File: src/rtl/uart_receiver_if.sv
// Receive-side bundle: line, baud code and enable in; received byte and frame status out.
interface uart_receiver_if;
    logic [2:0] baud_sel;
    logic       Rx_EN;
    logic       RxD;
    logic [7:0] Rx_DATA;
    logic       Rx_VALID;
    logic       Rx_PERROR;
    logic       Rx_FERROR;

    modport master (
        output baud_sel, Rx_EN, RxD,
        input  Rx_DATA, Rx_VALID, Rx_PERROR, Rx_FERROR
    );

    modport slave (
        input  baud_sel, Rx_EN, RxD,
        output Rx_DATA, Rx_VALID, Rx_PERROR, Rx_FERROR
    );
endinterface

File: src/rtl/uart_receiver.sv
// 8E1 UART receiver with 16x oversampling; mid-bit sampling, frame evaluated at mid-stop.
module uart_receiver #(
    parameter int unsigned CLK_HZ = 50000000
) (
    input  logic           clk,
    input  logic           reset,
    uart_receiver_if.slave rx
);

    function automatic int unsigned div_for(input int unsigned baud);
        return (CLK_HZ + 8 * baud) / (16 * baud);
    endfunction

    localparam int unsigned DivW = $clog2(div_for(300) + 1);

    typedef enum logic [2:0] {StIdle, StStart, StData, StParity, StStop} state_e;

    state_e          state_q, state_d;
    logic [DivW-1:0] div_q, div_d, div_sel;
    logic [DivW-1:0] bcnt_q, bcnt_d;
    logic [3:0]      s_q, s_d;
    logic [2:0]      b_q, b_d;
    logic [7:0]      shift_q, shift_d;
    logic            par_q, par_d;
    logic            sync1_q, sync2_q, prev_q;
    logic [7:0]      data_q, data_d;
    logic            valid_q, valid_d;
    logic            perr_q, perr_d;
    logic            ferr_q, ferr_d;
    logic            tick, mid, last;

    always_comb begin
        unique case (rx.baud_sel)
            3'b000: div_sel = DivW'(div_for(300));
            3'b001: div_sel = DivW'(div_for(1200));
            3'b010: div_sel = DivW'(div_for(4800));
            3'b011: div_sel = DivW'(div_for(9600));
            3'b100: div_sel = DivW'(div_for(19200));
            3'b101: div_sel = DivW'(div_for(38400));
            3'b110: div_sel = DivW'(div_for(57600));
            3'b111: div_sel = DivW'(div_for(115200));
            default: div_sel = DivW'(div_for(115200));
        endcase
    end

    always_ff @(posedge clk or negedge reset) begin
        if (!reset) begin
            state_q <= StIdle;
            div_q   <= '0;
            bcnt_q  <= '0;
            s_q     <= '0;
            b_q     <= '0;
            shift_q <= '0;
            par_q   <= 1'b0;
            sync1_q <= 1'b1;
            sync2_q <= 1'b1;
            prev_q  <= 1'b1;
            data_q  <= '0;
            valid_q <= 1'b0;
            perr_q  <= 1'b0;
            ferr_q  <= 1'b0;
        end else begin
            state_q <= state_d;
            div_q   <= div_d;
            bcnt_q  <= bcnt_d;
            s_q     <= s_d;
            b_q     <= b_d;
            shift_q <= shift_d;
            par_q   <= par_d;
            sync1_q <= rx.RxD;
            sync2_q <= sync1_q;
            prev_q  <= sync2_q;
            data_q  <= data_d;
            valid_q <= valid_d;
            perr_q  <= perr_d;
            ferr_q  <= ferr_d;
        end
    end

    always_comb begin
        state_d = state_q;
        div_d   = div_q;
        s_d     = s_q;
        b_d     = b_q;
        shift_d = shift_q;
        par_d   = par_q;
        data_d  = data_q;
        valid_d = 1'b0;
        perr_d  = perr_q;
        ferr_d  = ferr_q;
        // Counter held at zero while idle so sampling phase follows start detection.
        bcnt_d  = (state_q == StIdle || tick) ? '0 : bcnt_q + DivW'(1);
        if (tick) s_d = s_q + 4'd1;

        unique case (state_q)
            StIdle: begin
                if (rx.Rx_EN && prev_q && !sync2_q) begin
                    state_d = StStart;
                    s_d     = '0;
                    div_d   = div_sel;
                end
            end
            StStart: begin
                if (mid && sync2_q) begin
                    state_d = StIdle;
                    s_d     = '0;
                end else if (last) begin
                    state_d = StData;
                    b_d     = '0;
                end
            end
            StData: begin
                if (mid) shift_d[b_q] = sync2_q;
                if (last) begin
                    b_d = b_q + 3'd1;
                    if (b_q == 3'd7) state_d = StParity;
                end
            end
            StParity: begin
                if (mid) par_d = sync2_q;
                if (last) state_d = StStop;
            end
            StStop: begin
                if (mid) begin
                    data_d  = shift_q;
                    perr_d  = (^shift_q) != par_q;
                    ferr_d  = !sync2_q;
                    valid_d = ((^shift_q) == par_q) && sync2_q;
                    state_d = StIdle;
                    s_d     = '0;
                end
            end
            default: state_d = StIdle;
        endcase

        // Disable discards any partial frame but leaves the last result visible.
        if (!rx.Rx_EN) begin
            state_d = StIdle;
            s_d     = '0;
            b_d     = '0;
            valid_d = 1'b0;
        end
    end

    always_comb begin
        tick         = (state_q != StIdle) && (bcnt_q == div_q - DivW'(1));
        mid          = tick && (s_q == 4'd7);
        last         = tick && (s_q == 4'd15);
        rx.Rx_DATA   = data_q;
        rx.Rx_VALID  = valid_q;
        rx.Rx_PERROR = perr_q;
        rx.Rx_FERROR = ferr_q;
    end

endmodule

File: src/flat_wrapper.sv
// flat-port wrapper written by rule: the top's interface ports become plain ports
module uart_receiver_flat 
#(
    parameter int unsigned CLK_HZ = 50000000
)
  (clk, reset, rx_baud_sel, rx_Rx_EN, rx_RxD, rx_Rx_DATA, rx_Rx_VALID, rx_Rx_PERROR, rx_Rx_FERROR);
  uart_receiver_if rx_i ();
  input  logic clk;
  input  logic reset;
  input wire logic [$bits(rx_i.baud_sel)-1:0] rx_baud_sel;
  input wire logic [$bits(rx_i.Rx_EN)-1:0] rx_Rx_EN;
  input wire logic [$bits(rx_i.RxD)-1:0] rx_RxD;
  output wire logic [$bits(rx_i.Rx_DATA)-1:0] rx_Rx_DATA;
  output wire logic [$bits(rx_i.Rx_VALID)-1:0] rx_Rx_VALID;
  output wire logic [$bits(rx_i.Rx_PERROR)-1:0] rx_Rx_PERROR;
  output wire logic [$bits(rx_i.Rx_FERROR)-1:0] rx_Rx_FERROR;
  assign rx_i.baud_sel = rx_baud_sel;
  assign rx_i.Rx_EN = rx_Rx_EN;
  assign rx_i.RxD = rx_RxD;
  assign rx_Rx_DATA = rx_i.Rx_DATA;
  assign rx_Rx_VALID = rx_i.Rx_VALID;
  assign rx_Rx_PERROR = rx_i.Rx_PERROR;
  assign rx_Rx_FERROR = rx_i.Rx_FERROR;
  uart_receiver #(.CLK_HZ(CLK_HZ)) u_core (.clk(clk), .reset(reset), .rx(rx_i));
endmodule
File: config.mk
export PLATFORM = asap7
export DESIGN_NAME = uart_receiver_flat
export DESIGN_NICKNAME = d
export VERILOG_FILES = /design/src/rtl/uart_receiver_if.sv /design/src/rtl/uart_receiver.sv /design/src/flat_wrapper.sv
export SDC_FILE = /design/constraint.sdc
export NUM_CORES = 1
export LEC_CHECK = 0
export ABC_AREA = 1
export BUFFER_PORTS_ARGS = -buffer_cell BUFx3_ASAP7_75t_R
export CAP_MARGIN = 15
export CORE_ASPECT_RATIO = 1.4
export CORE_UTILIZATION = 41
export CORNER = WC
export CTS_BUF_LIST = BUFx8_ASAP7_75t_R
export DETAILED_ROUTE_END_ITERATION = 10
export PLACE_DENSITY_LB_ADDON = 0.3
export REMOVE_ABC_BUFFERS = 1
export SLEW_MARGIN = 20
export SYNTH_ARGS = -nofsm -noshare
export SYNTH_HDL_FRONTEND = slang
export SYNTH_SLANG_ARGS = --single-unit
export TNS_END_PERCENT = 50
File: constraint.sdc
# times in ps, capacitances in fF
create_clock -name clk -period 825 [get_ports clk]
set_input_delay 165 -clock clk [delete_from_list [all_inputs] [get_ports clk]]
set_output_delay 165 -clock clk [all_outputs]
set_load 0.5 [all_outputs]
File: asap7_excerpts/config.mk
# Excerpt of asap7/config.mk
# A value set with ?= is a default, which the design's own settings replace.
export DONT_USE_CELLS          = *x1p*_ASAP7* *xp*_ASAP7*
export DONT_USE_CELLS          += SDF* ICG*
export MIN_ROUTING_LAYER       ?= M2
export MIN_CLK_ROUTING_LAYER   ?= M4
export MAX_ROUTING_LAYER       ?= M7
File: asap7_excerpts/tech.lef
# Excerpt of asap7/lef/asap7_tech_1x_201209.lef
LAYER M2
  TYPE ROUTING ;
  DIRECTION HORIZONTAL ;
  WIDTH 0.018 ;
  PITCH 0.045 0.036 ;
END M2
LAYER M3
  TYPE ROUTING ;
  DIRECTION VERTICAL ;
  PITCH 0.036 ;
  WIDTH 0.018 ;
END M3
LAYER M4
  TYPE ROUTING ;
  DIRECTION HORIZONTAL ;
  PITCH 0.048 ;
  WIDTH 0.024 ;
END M4
LAYER M5
  TYPE ROUTING ;
  DIRECTION VERTICAL ;
  PITCH 0.048 ;
  WIDTH 0.024 ;
END M5
LAYER M6
  TYPE ROUTING ;
  DIRECTION HORIZONTAL ;
  PITCH 0.064 ;
  WIDTH 0.032 ;
END M6
LAYER M7
  TYPE ROUTING ;
  DIRECTION VERTICAL ;
  PITCH 0.064 ;
  WIDTH 0.032 ;
  TYPE ROUTING ;
  DIRECTION VERTICAL ;
END M7
# Excerpt of asap7/lef/asap7sc7p5t_28_R_1x_220121a.lef
SITE asap7sc7p5t
  CLASS CORE ;
  SIZE 0.054 BY 0.270 ;
END asap7sc7p5t
File: asap7_excerpts/setRC.tcl
# Excerpt of asap7/setRC.tcl
# Resistance in kohm and capacitance in fF, per um of wire. Final timing uses extracted values instead.
set_layer_rc -layer M2 -resistance 4.62311E-02 -capacitance 1.84542E-01
set_layer_rc -layer M3 -resistance 3.63251E-02 -capacitance 1.53955E-01
set_layer_rc -layer M4 -resistance 2.03083E-02 -capacitance 1.89434E-01
set_layer_rc -layer M5 -resistance 1.93005E-02 -capacitance 1.71593E-01
set_layer_rc -layer M6 -resistance 1.18619E-02 -capacitance 1.76146E-01
set_layer_rc -layer M7 -resistance 1.25311E-02 -capacitance 1.47030E-01
set_wire_rc -signal -resistance 3.23151E-02 -capacitance 1.73323E-01
set_wire_rc -clock -resistance 5.13971E-02 -capacitance 1.44549E-01
File: asap7_excerpts/cells.lib
/* Excerpt of the cell library that the flow read, with its values unchanged. Cells: for some kinds
   of gate, the type with the most instances after synthesis of the first run. It also covers part
   of the worst setup path after synthesis of the first run. Some of that path's arcs have their
   delay table, with only the index points near the path's slews and loads. The other tables are
   samples, cut to their first index points. Units and nominal conditions, the same in each file,
   are given once. Everything else is left out. */
/* asap7/lib/NLDM/asap7sc7p5t_AO_RVT_SS_nldm_211120.lib.gz */
library (asap7sc7p5t_AO_RVT_SS_nldm_211120) {
  delay_model : table_lookup;
  capacitive_load_unit (1,ff);
  leakage_power_unit : "1pW";
  time_unit : "1ps";
  voltage_unit : "1V";
  nom_temperature : 100;
  nom_voltage : 0.63;
  operating_conditions (PVT_0P63V_100C) {
    process : 1;
    temperature : 100;
    voltage : 0.63;
  }
  lu_table_template (delay_template_7x7_x1) {
    variable_1 : input_net_transition;
    variable_2 : total_output_net_capacitance;
  }
  cell (AO21x1_ASAP7_75t_R) {
    area : 0.08748;
    leakage_power () {
      value : 1595.57;
    }
    pin (Y) {
      direction : output;
      function : "(A1 * A2) + (B)";
    }
    pin (A1) {
      direction : input;
      capacitance : 0.514506;
    }
    pin (A2) {
      direction : input;
      capacitance : 0.528252;
    }
    pin (B) {
      direction : input;
      capacitance : 0.529141;
    }
  }
  cell (AO21x2_ASAP7_75t_R) {
    area : 0.10206;
    pin (Y) {
      direction : output;
      function : "(A1 * A2) + (B)";
      timing () {
        related_pin : "A1";
        timing_sense : positive_unate;
        timing_type : combinational;
        cell_fall (delay_template_7x7_x1) {
          index_1 ("10, 20, 40");
          index_2 ("1.44, 2.88");
          values ( \
            "38.3347, 43.5485", \
            "40.9949, 46.3296", \
            "47.3622, 52.8475" \
          );
        }
      }
    }
    pin (A1) {
      direction : input;
      capacitance : 0.514953;
    }
    pin (A2) {
      direction : input;
      capacitance : 0.529686;
    }
    pin (B) {
      direction : input;
      capacitance : 0.530288;
    }
  }
}
/* asap7/lib/NLDM/asap7sc7p5t_INVBUF_RVT_SS_nldm_220122.lib.gz */
library (asap7sc7p5t_INVBUF_RVT_SS_nldm_211120) {
  lu_table_template (delay_template_7x7_x1) {
    variable_1 : input_net_transition;
    variable_2 : total_output_net_capacitance;
  }
  cell (INVx1_ASAP7_75t_R) {
    area : 0.04374;
    leakage_power () {
      value : 707.158;
    }
    pin (Y) {
      direction : output;
      function : "!A";
    }
    pin (A) {
      direction : input;
      capacitance : 0.578766;
    }
  }
  cell (INVx3_ASAP7_75t_R) {
    area : 0.0729;
    pin (Y) {
      direction : output;
      function : "!A";
      timing () {
        related_pin : "A";
        timing_sense : negative_unate;
        timing_type : combinational;
        cell_fall (delay_template_7x7_x1) {
          index_1 ("40, 80");
          index_2 ("1.44, 2.88, 5.76");
          values ( \
            "14.9617, 19.5175, 26.2252", \
            "19.9924, 26.2912, 36.0137" \
          );
        }
      }
    }
    pin (A) {
      direction : input;
      capacitance : 1.64217;
    }
  }
}
/* asap7/lib/NLDM/asap7sc7p5t_SEQ_RVT_SS_nldm_220123.lib */
library (asap7sc7p5t_SEQ_RVT_SS_nldm_220123) {
  lu_table_template (delay_template_7x7) {
    variable_1 : input_net_transition;
    variable_2 : total_output_net_capacitance;
  }
  power_lut_template (passive_power_template_7x1) {
    variable_1 : input_transition_time;
  }
  cell (DFFASRHQNx1_ASAP7_75t_R) {
    area : 0.37908;
    leakage_power () {
      value : 4004.39;
    }
    pin (QN) {
      direction : output;
      function : "IQN";
      timing () {
        related_pin : "CLK";
        timing_sense : non_unate;
        timing_type : rising_edge;
        cell_fall (delay_template_7x7) {
          index_1 ("5, 10, 20");
          index_2 ("1.44, 2.88, 5.76, 11.52");
          values ( \
            "89.6984, 103.894, 124.444, 157.11", \
            "91.5516, 105.75, 126.286, 158.988", \
            "95.2297, 109.433, 129.978, 162.66" \
          );
        }
      }
    }
    pin (CLK) {
      direction : input;
      capacitance : 0.433982;
      internal_power () {
        when : "(!D * !RESETN * !SETN * !QN)";
        rise_power (passive_power_template_7x1) {
          index_1 ("5, 10, 20");
          values ( \
            "0.212268, 0.210696, 0.208206" \
          );
        }
      }
    }
    pin (D) {
      direction : input;
      capacitance : 0.527811;
    }
    pin (RESETN) {
      direction : input;
      capacitance : 0.704025;
    }
    pin (SETN) {
      direction : input;
      capacitance : 1.02641;
    }
    ff (IQN,IQNN) {
      clear : "!SETN";
      clocked_on : "CLK";
      next_state : "!D";
      preset : "!RESETN";
    }
  }
}
/* asap7/lib/NLDM/asap7sc7p5t_SIMPLE_RVT_SS_nldm_211120.lib.gz */
library (asap7sc7p5t_SIMPLE_RVT_SS_nldm_211120) {
  lu_table_template (delay_template_7x7_x1) {
    variable_1 : input_net_transition;
    variable_2 : total_output_net_capacitance;
  }
  power_lut_template (power_template_7x7_x1) {
    variable_1 : input_transition_time;
    variable_2 : total_output_net_capacitance;
  }
  cell (NAND2x1_ASAP7_75t_R) {
    area : 0.08748;
    leakage_power () {
      value : 1019.9;
    }
    pin (Y) {
      direction : output;
      function : "(!A) + (!B)";
    }
    pin (A) {
      direction : input;
      capacitance : 0.924899;
    }
    pin (B) {
      direction : input;
      capacitance : 0.924444;
    }
  }
  cell (NAND2x2_ASAP7_75t_R) {
    area : 0.1458;
    pin (Y) {
      direction : output;
      function : "(!A) + (!B)";
      timing () {
        related_pin : "B";
        timing_sense : negative_unate;
        timing_type : combinational;
        cell_rise (delay_template_7x7_x1) {
          index_1 ("20, 40");
          index_2 ("1.44, 2.88, 5.76");
          values ( \
            "17.7064, 22.496, 32.0957", \
            "23.2688, 29.5775, 39.4848" \
          );
        }
      }
    }
    pin (A) {
      direction : input;
      capacitance : 1.79122;
    }
    pin (B) {
      direction : input;
      capacitance : 1.91095;
    }
  }
  cell (NOR2x1_ASAP7_75t_R) {
    area : 0.08748;
    leakage_power () {
      value : 1352.53;
    }
    pin (Y) {
      direction : output;
      function : "(!A * !B)";
      internal_power () {
        related_pin : "B";
        rise_power (power_template_7x7_x1) {
          index_1 ("5, 10, 20");
          index_2 ("0.72, 1.44");
          values ( \
            "0.179063, 0.181669", \
            "0.174262, 0.177388", \
            "0.170389, 0.172932" \
          );
        }
      }
    }
    pin (A) {
      direction : input;
      capacitance : 0.940205;
    }
    pin (B) {
      direction : input;
      capacitance : 0.955654;
    }
  }
  cell (NOR2x2_ASAP7_75t_R) {
    area : 0.1458;
    pin (Y) {
      direction : output;
      function : "(!A * !B)";
      timing () {
        related_pin : "B";
        timing_sense : negative_unate;
        timing_type : combinational;
        cell_rise (delay_template_7x7_x1) {
          index_1 ("40, 80, 160");
          index_2 ("1.44, 2.88");
          values ( \
            "20.7427, 27.0768", \
            "25.6614, 34.1829", \
            "31.064, 42.6619" \
          );
        }
      }
    }
    pin (A) {
      direction : input;
      capacitance : 1.81013;
    }
    pin (B) {
      direction : input;
      capacitance : 1.92722;
    }
  }
}
# The excerpt's cells in the synthesized netlist of the first run
# synth_cells_by_type
cell_type	count	total_area_um2
INVx1	71	3.106
DFFASRHQNx1	59	22.366
NOR2x1	56	4.899
NAND2x1	50	4.374
AO21x1	27	2.362
NAND2x2	13	1.895
NOR2x2	9	1.312
AO21x2	4	0.408
INVx3	3	0.219
other types (25)	169	19.756
all cells	461	60.697

# Slew, load and delay along the worst setup path after synthesis of the first run
# No wires, ideal clock.
# synth_path_start
path_type	register to register
launch_clock_arrival_ps	0.0
# synth_path_arcs
cell_type	pins	edge_in_out	in_slew_ps	fanout	load_fF	arc_delay_ps	out_arrival_ps
DFFASRHQNx1	CLK to QN	rise to fall	0.0	4	3.57	106.9	106.9
NAND2x1	A to Y	fall to rise	66.5	4	4.25	60.6	167.5
NOR2x2	B to Y	rise to fall	79.3	5	7.25	50.7	218.2
NAND3x2	A to Y	fall to rise	54.7	7	8.63	56.3	274.5
NOR3x1	A to Y	rise to fall	90.6	1	1.92	43.5	318.0
NOR2x2	B to Y	fall to rise	47.3	2	2.67	27.4	345.4
NOR2x2	A to Y	rise to fall	34.9	1	1.91	23.4	368.8
NAND2x2	B to Y	fall to rise	22.6	5	5.66	32.7	401.5
NOR2x2	B to Y	rise to fall	52.0	1	2.47	27.1	428.7
NAND3x2	A to Y	fall to rise	27.8	5	5.89	37.7	466.4
NOR2x2	B to Y	rise to fall	65.9	2	3.82	35.3	501.7
NAND2x2	B to Y	fall to rise	35.7	5	3.80	31.2	532.9
INVx3	A to Y	rise to fall	54.4	4	2.07	19.0	552.0
AO21x2	A1 to Y	fall to fall	19.7	1	1.73	42.0	594.0
NAND2x2	A to Y	fall to rise	20.0	1	0.53	17.1	611.1
# synth_path_end
t_arrival_ps	611.1
required_time_ps	790.0
path_slack_ps	178.9

==> results.rst, run 1 <==
.. list-table::
   :header-rows: 1

   * - Metric
     - Value
   * - Outcome
     - finished, final reports clean
   * - Total core area
     - between 100 and 150 um2
   * - Crit. Startpoint
     - u_core.div_q[1]$_DFFE_PN0P_
   * - Global placement routability congestion
     - 0.5538
   * - Layout net count
     - between 500 and 600
   * - Cell leakage power
     - ~670 nW
   * - Dpl hpwl
     - around 860 um
   * - Element type at the critical path start
     - flop
   * - Worst slew margin relative to its limit
     - roughly two fifths
   * - Clock transition at the register clock pins on the worst setup and hold paths after CTS
     - about 26 ps
   * - Worst setup path category
     - flop to flop
   * - Most frequent standard cell in the layout excluding fill and tap cells
     - INVx1
   * - MaxCap Viol Count
     - 0
   * - Final WL
     - roughly 1100 um
   * - Worst hold path class
     - flop to flop
   * - Power density over the cells
     - between 3000 and 4000 nW/um2
   * - Overall global routing resource usage
     - 6.801%
   * - Routed wire length on M4
     - between 30 and 40 um
   * - Worst-case clock skew
     - about 5 ps
   * - Total M3 wirelength after detailed routing
     - approximately 670 um
   * - Post-CTS Hold Fix Bufs
     - 0
   * - Antenna-violating nets left
     - 0
   * - Final count of hold timing violations
     - 0
   * - Number of vias in the routed layout
     - between 3000 and 4000
   * - Capture point of the critical path
     - u_core.shift_q[6]$_DFFE_PN0P_
   * - Iteration count of the initial detailed-routing pass
     - 3
   * - H-tree levels
     - 3
   * - Final WS setup
     - about 130 ps
   * - Fin crit share
     - approximately 85%
   * - Layout Area Growth over Synthesis
     - 14.65%
   * - Yosys warnings
     - 4
   * - Worst reg2reg endpoint
     - u_core.shift_q[6]$_DFFE_PN0P_
   * - CTS Buf Count
     - 9
   * - DR iter-0 viols
     - 80
   * - Most used cells in the layout excluding fill and tap cells
     - 71 x INVx1, 59 x DFFASRHQNx1, 59 x TIEHIx1, 56 x NOR2x1, 50 x NAND2x1
   * - Setup repair after global routing missed its margin
     - false
   * - Via count of the first global-routing pass
     - between 3000 and 4000
   * - Mean number of vias per cell
     - 5.914
   * - Required time of the critical path
     - 872 ps
   * - Standard-cell rows
     - 53
   * - Buffers inserted during post-CTS setup optimization
     - 0
   * - Flop and latch count out of synthesis
     - 59
   * - Number of primary I/O pins
     - 18
   * - Clock net sink count
     - slightly below 60
   * - Max-slew violation count
     - 0
   * - Clock tree from TritonCTS
     - done
   * - Wire length of the first global-routing pass
     - ~1700 um
   * - Maximum resistive drop on vdd
     - about 1400 uV
   * - Cell area after synthesis
     - roughly 61 um2
   * - Launch point of the worst reg-to-reg path
     - u_core.div_q[1]$_DFFE_PN0P_
   * - Actual transition at the worst max-transition pin
     - about 190 ps
   * - Routed length on M2
     - between 300 and 400 um
   * - Remaining global-route overflow
     - 0
   * - Category of the worst setup path capture point
     - flop
   * - Slack of the worst reg-to-reg path
     - 126 ps
   * - Sequential element share of the synthesized area
     - between 30% and 40%
   * - DR DRC count
     - 0
   * - Antenna cells
     - 0
   * - Shortest period the worst path allows
     - approximately 700 ps
   * - Die outline height
     - 16.40 um
   * - Arrival time of data at the critical path endpoint
     - 746 ps
   * - Maximum operating frequency
     - about 1400 MHz
   * - Total of endpoints with negative setup slack in the final report
     - 0
   * - Share of post-route cells with drive strength above 1
     - approximately a fifth
   * - Number of unique standard cell types used by synthesis
     - 34
   * - Skew-Pair Late Insertion Delay
     - 77 ps
   * - Setup tns final
     - 0 ps
   * - Starting Density
     - 41.56%
   * - Maximum fanout count along the critical path
     - 7
   * - Average wire per standard cell
     - 1.634 um
   * - Die X-Extent
     - around 12 um
   * - Post-placement worst setup slack
     - ~130 ps
   * - Largest net degree at the start of global routing
     - 33
   * - Clock tree buffer depth
     - 2
   * - Worst Reg2Reg Path Length in Cells
     - 14
   * - Count of port buffers added during placement
     - 17
   * - Syn_area_per_cell
     - between 0.1 and 0.15 um2
   * - Synth Instances
     - 461
   * - Clk root buf
     - BUFx8
   * - CTS resizes
     - 0
   * - DIE AREA
     - 201.4 um2
[synth_stat cells]
master	number	share of area, %
OA21x2	11	1.8
OAI21x1	20	3.8
AND4x1	2	0.34
OAI22x1	1	0.24
NAND3x2	3	1.4
OA22x2	1	0.24
NAND3x1	10	2.6
AOI21x1	21	4.0
OA211x2	1	0.19
OR3x1	14	2.0
OR4x1	3	0.50
AND5x1	1	0.19
INVx2	2	0.19
OR2x2	2	0.29
BUFx3	1	0.14
NOR2x1	56	8.1
XOR2x2	14	3.7
AO21x2	4	0.67
AND3x1	24	3.5
INVx1	71	5.1
INVx3	3	0.36
BUFx2	8	0.96
AO21x1	27	3.9
NOR2x2	9	2.2
NAND2x1	50	7.2
BUFx4f	1	0.19
NOR3x1	11	2.9
NAND2x2	13	3.1
XNOR2x2	3	0.79
AOI22x1	1	0.24
AND2x2	11	1.6
BUFx6f	2	0.48
TIEHIx1	1	0.072
DFFASRHQNx1	59	37
[flip-flops by register name, summed over array words and instances, names as in the netlist, 3 cells and up]
signal / count
u_core.state_q: 3
u_core.shift_q: 8
u_core.div_q: 12
u_core.b_q: 3
u_core.bcnt_q: 14
u_core.s_q: 4
u_core.rx.Rx_DATA: 8
[through the flow]
stage | hold slack (ps) | cells | power, mW | instance area, um2 | util [%]
final | 69.09 | 648 | 0.2769 | 69.59 | 47.65
after global routing | 70.18 | 648 | 0.2889 | 69.59 | 47.65
after CTS | 69.24 | 648 | 0.2787 | 69.59 | 47.65
after detailed placement | 69.50 | 632 | 0.2137 | 66.88 | 45.79
after global placement | 68.49 | 632 | 0.2118 | 66.88 | 45.79
after floorplan | 67.23 | 507 | 0.1969 | 62.15 | -
[critical path: stages, from the launching register on]
cell,delay (ps)
DFFASRHQNx1,135
NAND2x2,63
NOR2x2,53
NAND3x2,60
NOR3x1,45
NOR2x2,30
NOR2x2,22
NAND2x2,34
NOR2x2,28
NAND3x2,39
NOR2x2,37
NAND2x2,34
INVx3,21
AO21x2,44
NAND2x2,18
[where the power goes]
| group | internal (mW) | switching (mW) |
|---|---|---|
| clock | 0.0333 | 0.0314 |
| combinational | 0.0514 | 0.0806 |
| sequential | 0.0612 | 0.0183 |
| total | 0.146 | 0.130 |
[area by class of cell]
class                           count  area (um2)
Sequential cell                    59       22.37
Clock inverter                      7       1.137
Multi-Input combinational cell    313       33.77
Tie cell                           59       2.581
Inverter                           76       3.441
Fill cell                         779       76.46
Clock buffer                        9       1.575
Timing Repair Buffer               19       1.633
Tap cell                          106       3.091
[cell families after synthesis]
| group | count (synthesis) | synth area share (%) |
|---|---|---|
| AO/OA/AOI/OAI | 87 | 15.21 |
| AND/OR/NAND/NOR | 209 | 35.94 |
| buffers and inverters | 88 | 7.447 |
| XOR/XNOR | 17 | 4.492 |
| flip-flops | 59 | 36.85 |
| other | 1 | 0.07206 |
[how the worst min path moves through the flow]
stage / from / end / slack [ps] / depth (start not counted)
global route: u_core.sync1_q$_DFF_PN1_ / u_core.sync2_q$_DFF_PN1_ / 70 / 1
global placement: u_core.sync1_q$_DFF_PN1_ / u_core.sync2_q$_DFF_PN1_ / 68 / 1
CTS: u_core.sync1_q$_DFF_PN1_ / u_core.sync2_q$_DFF_PN1_ / 69 / 1
finish: u_core.sync1_q$_DFF_PN1_ / u_core.sync2_q$_DFF_PN1_ / 69 / 1
floorplan: u_core.sync1_q$_DFF_PN1_ / u_core.sync2_q$_DFF_PN1_ / 67 / 1
detailed placement: u_core.sync1_q$_DFF_PN1_ / u_core.sync2_q$_DFF_PN1_ / 70 / 1
[metal layers]
layer  up-vias  GRT usage [%]  part of all wire [%]
M7           -              0                     0
M5           0          2.102                   2.1
M1        1553              -                     -
M6           0              0                     0
M2        2164          11.67                    31
M4          20          1.395                   3.6
M3          95          17.23                    63
Note: power is estimated with default switching activity, not from simulation.
==> inputs of run 2 (changes only) <==
- clock period: 825 -> 673 ps (I/O delays scaled with it)
==> results.rst, run 2 (same netlist as run 1, synthesis figures left out) <==
.. list-table::
   :header-rows: 1

   * - Metric
     - Value
   * - Worst hold slack across all endpoints
     - 56.71 ps (-12.38 ps)
   * - Iteration count of the initial detailed-routing pass
     - 3 (unchanged)
   * - Antenna-violating nets left
     - 0 (unchanged)
   * - Shortest period the worst path allows
     - 643.4 ps (-55.57 ps)
   * - Cell Area, Placed
     - 67.77 um2 (+1.3%)
   * - Worst Reg2Reg Path Length in Cells
     - 14 (unchanged)
   * - Required time of the critical path
     - 718 ps (-153 ps)
   * - Actual transition at the worst max-transition pin
     - 196.5 ps (+8.292 ps)
   * - Launch point of the worst reg-to-reg path
     - u_core.div_q[5]$_DFFE_PN0P_
   * - DIE AREA
     - 201.4 um2 (unchanged)
   * - Slack of the worst reg-to-reg path
     - 30 ps (-96 ps)
   * - Standard-cell rows
     - 53 (unchanged)
   * - Arrival time of data at the critical path endpoint
     - 689 ps (-57 ps)
   * - Mean number of vias per cell
     - 5.768 (-2.5%)
   * - Number of primary I/O pins
     - 18 (unchanged)
   * - Power density over the cells
     - 4979 nW/um2 (+25%)
   * - Element type at the critical path start
     - flop
   * - Clock net sink count
     - 59 (unchanged)
   * - Layout Area Growth over Synthesis
     - 16.65%
   * - Starting Density
     - 41.56% (unchanged)
   * - Most used cells in the layout excluding fill and tap cells
     - 71 x INVx1, 59 x DFFASRHQNx1, 59 x TIEHIx1, 56 x NOR2x1, 48 x NAND2x1
   * - Maximum fanout count along the critical path
     - 7 (unchanged)
   * - Worst slew margin relative to its limit
     - 38.61% (-2.6 points)
   * - Post-CTS Hold Fix Bufs
     - 0 (unchanged)
   * - Clock tree buffer depth
     - 2 (unchanged)
   * - Total M3 wirelength after detailed routing
     - 669 um (+0.60%)
   * - Die X-Extent
     - 12.28 um (unchanged)
   * - Wire length of the first global-routing pass
     - 1767 um (+1.6%)
   * - Worst reg2reg endpoint
     - u_core.shift_q[2]$_DFFE_PN0P_
   * - Worst hold path class
     - primary input to flop
   * - Remaining global-route overflow
     - 0 (unchanged)
   * - Non-Filler Instances
     - 669 (+3.2%)
   * - MaxCap Viol Count
     - 0 (unchanged)
   * - Worst-case clock skew
     - 4.034 ps (-1.025 ps)
   * - Global placement routability congestion
     - 0.5833 (+5.3%)
   * - Setup repair after global routing missed its margin
     - false
   * - Post-layout instance area
     - 70.80 um2 (+1.7%)
   * - Cell leakage power
     - 698.7 nW (+4.0%)
   * - Average wire per standard cell
     - 1.604 um (-1.9%)
   * - Overall global routing resource usage
     - 6.887% (+0.085 points)
   * - Registers with the highest flip-flop counts
     - u_core.bcnt_q (14), u_core.div_q (12)
   * - Placed instance count
     - 644 (+1.9%)
   * - Final WL
     - 1073 um (+1.3%)
   * - Number of vias in the routed layout
     - 3859 (+0.70%)
   * - Most frequent standard cell in the layout excluding fill and tap cells
     - INVx1
   * - Dpl hpwl
     - 869.1 um (+0.53%)
   * - DR DRC count
     - 0 (unchanged)
   * - Maximum resistive drop on vdd
     - 1830 uV (+29%)
   * - Max-slew violation count
     - 0 (unchanged)
   * - Worst hold start
     - rx_RxD
   * - Worst setup path category
     - flop to flop
   * - Routed length on M2
     - 346 um (+4.2%)
   * - Category of the worst setup path capture point
     - flop
   * - DR iter-0 viols
     - 93 (+16%)
   * - Highest Signal Layer
     - M5
   * - Maximum operating frequency
     - 1554 MHz (+8.6%)
   * - Outcome
     - finished, final reports clean
   * - H-tree levels
     - 3 (unchanged)
   * - Skew-Pair Late Insertion Delay
     - 76 ps (-2 ps)
   * - Routed wire length on M4
     - 42 um (+11%)
   * - CTS Buf Count
     - 9 (unchanged)
   * - Clock tree from TritonCTS
     - done
   * - Via count of the first global-routing pass
     - 3883 (+3.1%)
   * - Antenna cells
     - 0 (unchanged)
   * - Final count of hold timing violations
     - 0 (unchanged)
   * - Total of endpoints with negative setup slack in the final report
     - 0 (unchanged)
   * - Largest net degree at the start of global routing
     - 43 (+30%)
   * - Clock transition at the register clock pins on the worst setup and hold paths after CTS
     - 23 ps (-3 ps)
   * - Fin crit share
     - 95.60% (+11 points)
   * - Total core area
     - 146.0 um2 (unchanged)
   * - Share of post-route cells with drive strength above 1
     - 23.98% (+3.3 points)
   * - Max reg flops
     - 14 (unchanged)
   * - Setup tns final
     - 0 ps (unchanged)
   * - Count of port buffers added during placement
     - 17 (unchanged)
   * - Clk root buf
     - BUFx8
   * - Die outline height
     - 16.40 um (unchanged)
   * - Worst Hold Path Cells
     - 1 (unchanged)
   * - Worst hold path endpoint
     - u_core.sync1_q$_DFF_PN1_
   * - Layout net count
     - 565 (+3.9%)
   * - Most flops, register
     - u_core.bcnt_q
run 2: timing repair:
action,CTS,global route
resized for setup,0,2
endpoints found under the setup margin,0,17
setup buffers,0,9
run 2: power breakdown:
group          internal [mW]  leakage (nW)  total (mW)  switching [mW]
Sequential            0.0750           118      0.0910          0.0159
Clock                 0.0400          40.3      0.0759          0.0358
Combinational         0.0746           540       0.186           0.110
Total                  0.190           699       0.352           0.162
run 2: area by class of cell:
| cell class | instances | area (um2) |
|---|---|---|
| Clock inverter | 7 | 0.6415 |
| Inverter | 76 | 3.441 |
| Timing Repair Buffer | 40 | 3.222 |
| Multi-Input combinational cell | 313 | 33.88 |
| Clock buffer | 9 | 1.575 |
| Tap cell | 106 | 3.091 |
| Sequential cell | 59 | 22.37 |
| Fill cell | 788 | 75.25 |
| Tie cell | 59 | 2.581 |
run 2: worst max-delay path by stage:
| stage | start | endpoint | slack [ps] | cells past startpoint |
|---|---|---|---|---|
| 6_report | u_core.div_q[5]$_DFFE_PN0P_ | u_core.shift_q[2]$_DFFE_PN0P_ | 30 | 14 |
| 5_1_grt | u_core.div_q[5]$_DFFE_PN0P_ | u_core.shift_q[0]$_DFFE_PN0P_ | 0.9 | 14 |
| 4_1_cts | u_core.div_q[0]$_DFFE_PN0P_ | u_core.shift_q[6]$_DFFE_PN0P_ | 14 | 14 |
| 3_5_place_dp | u_core.div_q[0]$_DFFE_PN0P_ | u_core.shift_q[2]$_DFFE_PN0P_ | 18 | 14 |
| 3_3_place_gp | u_core.div_q[0]$_DFFE_PN0P_ | u_core.shift_q[0]$_DFFE_PN0P_ | 31 | 14 |
| 2_1_floorplan | u_core.div_q[1]$_DFFE_PN0P_ | u_core.shift_q[0]$_DFFE_PN0P_ | 9 | 14 |
run 2: routing by layer:
| layer | global-route usage [%] | up-vias |
|---|---|---|
| M7 | 0 | - |
| M6 | 0 | 0 |
| M5 | 1.694 | 0 |
| M4 | 1.674 | 11 |
| M3 | 17.36 | 88 |
| M2 | 12.06 | 2165 |
| M1 | - | 1595 |
run 2: worst max-delay path: stages, from the launching register on:
cell	delay [ps]
DFFASRHQNx1	98
NAND2x1	40
NOR2x1	53
NAND3x2	66
NOR2x1	35
NAND3x1	34
AOI21x1	35
NAND2x2	33
INVx2	20
NAND3x2	39
NOR2x2	41
NAND2x2	35
INVx3	21
AO21x2	43
NAND2x2	18
run 2: metrics by stage:
| stage | worst slack (ps) | total power, mW | utilization, % |
|---|---|---|---|
| 2_1_floorplan | 9.289 | 0.2412 | - |
| 3_3_place_gp | 31.17 | 0.2682 | 46.40 |
| 3_5_place_dp | 17.99 | 0.2704 | 46.40 |
| 4_1_cts | 14.43 | 0.3465 | 47.92 |
| 5_1_grt | 0.9320 | 0.3676 | 48.48 |
| 6_report | 29.61 | 0.3525 | 48.48 |
==> inputs of run 3 (changes only) <==
- PLACE_DENSITY: unset -> 0.61
- PLACE_DENSITY_LB_ADDON: 0.3 -> unset
==> results.rst, run 3 (same netlist as run 1, synthesis figures left out) <==
.. list-table::
   :header-rows: 1

   * - Metric
     - Value
   * - Antenna cells
     - 0 (unchanged)
   * - Share of post-route cells with drive strength above 1
     - 23.26% (-0.72 points)
   * - DIE AREA
     - 201.4 um2 (unchanged)
   * - Final WS setup
     - 31.52 ps (+1.907 ps)
   * - Worst hold path endpoint
     - u_core.sync1_q$_DFF_PN1_
   * - Total internal power
     - 0.1910 mW (+0.77%)
   * - Slack of the worst reg-to-reg path
     - 32 ps (+2 ps)
   * - Skew-Pair Late Insertion Delay
     - 76 ps (about the same)
   * - DR iter-0 viols
     - 47 (-49%)
   * - Starting Density
     - 41.56% (unchanged)
   * - Count of port buffers added during placement
     - 17 (unchanged)
   * - Dpl hpwl
     - 872.1 um (+0.35%)
   * - Non-Filler Instances
     - 665 (-0.60%)
   * - Switching power as a share of total power
     - 45.62% (-0.39 points)
   * - Layout Area Growth over Synthesis
     - 16.21%
   * - Standard-cell rows
     - 53 (unchanged)
   * - Launch point of the worst reg-to-reg path
     - u_core.div_q[0]$_DFFE_PN0P_
   * - Max-slew violation count
     - 0 (unchanged)
   * - Die X-Extent
     - 12.28 um (unchanged)
   * - Worst hold path class
     - primary input to flop
   * - Average wire per standard cell
     - 1.612 um (+0.51%)
   * - Die outline height
     - 16.40 um (unchanged)
   * - Worst Hold Path Cells
     - 1 (unchanged)
   * - Worst hold slack across all endpoints
     - 55.55 ps (-1.167 ps)
   * - Switching Power
     - 0.1609 mW (-0.82%)
   * - Worst-case clock skew
     - 5.035 ps (+1.001 ps)
   * - CTS Buf Count
     - 9 (unchanged)
   * - Clock tree buffer depth
     - 2 (unchanged)
   * - DR DRC count
     - 0 (unchanged)
   * - Maximum operating frequency
     - 1559 MHz (+0.30%)
   * - Register share of total power
     - 25.9% (about the same)
   * - Element type at the critical path start
     - flop
   * - Worst hold start
     - rx_RxD
   * - Share of power burned in combinational logic
     - 51.3% (-1.4 points)
   * - Registers with the highest flip-flop counts
     - u_core.bcnt_q (14), u_core.div_q (12)
   * - Via count of the first global-routing pass
     - 3818 (-1.7%)
   * - Shortest period the worst path allows
     - 641.5 ps (-1.907 ps)
   * - Proportion of power drawn by the clock network
     - 22.8% (+1.3 points)
   * - Mean number of vias per cell
     - 5.806 (+0.65%)
   * - Number of vias in the routed layout
     - 3861 (+0.052%)
   * - Worst slew margin relative to its limit
     - 37.56% (-1.0 points)
   * - Total M3 wirelength after detailed routing
     - 664 um (-0.75%)
   * - Routed wire length on M4
     - 36 um (-14%)
   * - Remaining global-route overflow
     - 0 (unchanged)
   * - Cell Area, Placed
     - 67.77 um2 (unchanged)
   * - Required time of the critical path
     - 719 ps (about the same)
   * - Largest net degree at the start of global routing
     - 43 (unchanged)
   * - Setup repair after global routing missed its margin
     - false
   * - Layout net count
     - 561 (-0.71%)
   * - Post-placement worst setup slack
     - 15.96 ps (-2.029 ps)
   * - Most used cells in the layout excluding fill and tap cells
     - 71 x INVx1, 59 x DFFASRHQNx1, 59 x TIEHIx1, 56 x NOR2x1, 49 x NAND2x1
   * - Worst reg2reg endpoint
     - u_core.shift_q[2]$_DFFE_PN0P_
   * - Total core area
     - 146.0 um2 (unchanged)
   * - Global placement routability congestion
     - 0.5717 (-2.0%)
   * - Worst setup path category
     - flop to flop
   * - Cell leakage power
     - 692.5 nW (-0.89%)
   * - Worst Reg2Reg Path Length in Cells
     - 16 (+2)
   * - Outcome
     - finished, final reports clean
   * - Post-layout instance area
     - 70.54 um2 (-0.37%)
   * - Routed length on M2
     - 353 um (+2.0%)
   * - Most frequent standard cell in the layout excluding fill and tap cells
     - INVx1
   * - Category of the worst setup path capture point
     - flop
   * - Number of primary I/O pins
     - 18 (unchanged)
   * - Placed instance count
     - 644 (unchanged)
   * - Arrival time of data at the critical path endpoint
     - 688 ps (about the same)
   * - Clock net sink count
     - 59 (unchanged)
   * - Most flops, register
     - u_core.bcnt_q
   * - Final count of hold timing violations
     - 0 (unchanged)
   * - Power density over the cells
     - 4999 nW/um2 (+0.41%)
   * - Clock tree from TritonCTS
     - done
   * - Total of endpoints with negative setup slack in the final report
     - 0 (unchanged)
   * - H-tree levels
     - 3 (unchanged)
   * - Actual transition at the worst max-transition pin
     - 199.8 ps (+3.342 ps)
   * - Maximum fanout count along the critical path
     - 5 (-2)
   * - Post-CTS Hold Fix Bufs
     - 0 (unchanged)
   * - Setup tns final
     - 0 ps (unchanged)
   * - Antenna-violating nets left
     - 0 (unchanged)
   * - Fin crit share
     - 95.32% (-0.28 points)
   * - Wire length of the first global-routing pass
     - 1755 um (-0.68%)
   * - Overall global routing resource usage
     - 6.834% (-0.053 points)
   * - Max reg flops
     - 14 (unchanged)
   * - Iteration count of the initial detailed-routing pass
     - 4 (+1)
   * - Maximum resistive drop on vdd
     - 1634 uV (-11%)
   * - Clock transition at the register clock pins on the worst setup and hold paths after CTS
     - 24 ps (about the same)
   * - Utilization after layout
     - 48.30% (-0.18 points)
   * - Total power of the final layout
     - 0.3526 mW (about the same)
   * - MaxCap Viol Count
     - 0 (unchanged)
   * - Clk root buf
     - BUFx8
   * - Final WL
     - 1072 um (about the same)
[run 3: changes by cell type in the layout (fill, tap and decap cells not counted)]
cell	before	now
INVx4	1	0
INVx3	6	3
NAND2x1	48	49
BUFx2	19	18
BUFx3	21	18
INVx5	1	3
INVx2	2	3
BUFx8	9	10
NAND2x2	15	14
[run 3: area by class of cell]
type / instances / area [um2]
fillers: 774 / 75.51
multi-input cells: 313 / 33.83
flip-flops and latches: 59 / 22.37
inverters: 76 / 3.441
well taps: 106 / 3.091
repair buffers: 36 / 2.887
tie cells: 59 / 2.581
clock buffers: 10 / 1.750
clock inverters: 6 / 0.5978
[run 3: repair_timing]
| action | in CTS | in global routing |
|---|---|---|
| gates resized for setup | 0 | 1 |
| setup buffers | 0 | 5 |
| setup endpoints to repair | 0 | 8 |
[run 3: how the worst max path moves through the flow]
stage	startpoint	endpoint	slack, ps	cells past startpoint
2_1_floorplan	u_core.div_q[1]$_DFFE_PN0P_	u_core.shift_q[0]$_DFFE_PN0P_	9	14
3_3_place_gp	u_core.div_q[0]$_DFFE_PN0P_	u_core.shift_q[2]$_DFFE_PN0P_	28	14
3_5_place_dp	u_core.div_q[0]$_DFFE_PN0P_	u_core.shift_q[2]$_DFFE_PN0P_	16	14
4_1_cts	u_core.div_q[0]$_DFFE_PN0P_	u_core.shift_q[2]$_DFFE_PN0P_	13	14
5_1_grt	u_core.div_q[2]$_DFFE_PN0P_	u_core.shift_q[2]$_DFFE_PN0P_	4	15
6_report	u_core.div_q[0]$_DFFE_PN0P_	u_core.shift_q[2]$_DFFE_PN0P_	32	16
[run 3: metal layers]
metal	up-vias	track usage, %	part of all wire, %
M4	12	1.794	3.4
M6	0	0	0
M2	2181	11.97	33
M7	-	0	0
M3	81	17.20	62
M5	0	1.592	1.5
M1	1587	-	-
[run 3: critical path: stages (launching register included)]
cell	delay, ps
DFFASRHQNx1	108
BUFx2	48
INVx1	28
OR2x2	37
NOR2x1	18
NOR2x1	26
INVx1	22
NAND3x1	40
NOR2x1	34
NAND2x2	32
INVx2	20
NAND3x2	40
NOR2x2	37
NAND2x2	35
INVx3	23
AO21x2	44
NAND2x2	18
[run 3: power by group through the flow]
| stage | clock [mW] | sequential, mW | combinational [mW] |
|---|---|---|---|
| 2_1_floorplan | 0 | 0.0958 | 0.145 |
| 3_3_place_gp | 0 | 0.0921 | 0.176 |
| 3_5_place_dp | 0 | 0.0925 | 0.177 |
| 4_1_cts | 0.0814 | 0.0911 | 0.178 |
| 5_1_grt | 0.0843 | 0.0926 | 0.190 |
| 6_report | 0.0805 | 0.0914 | 0.181 |
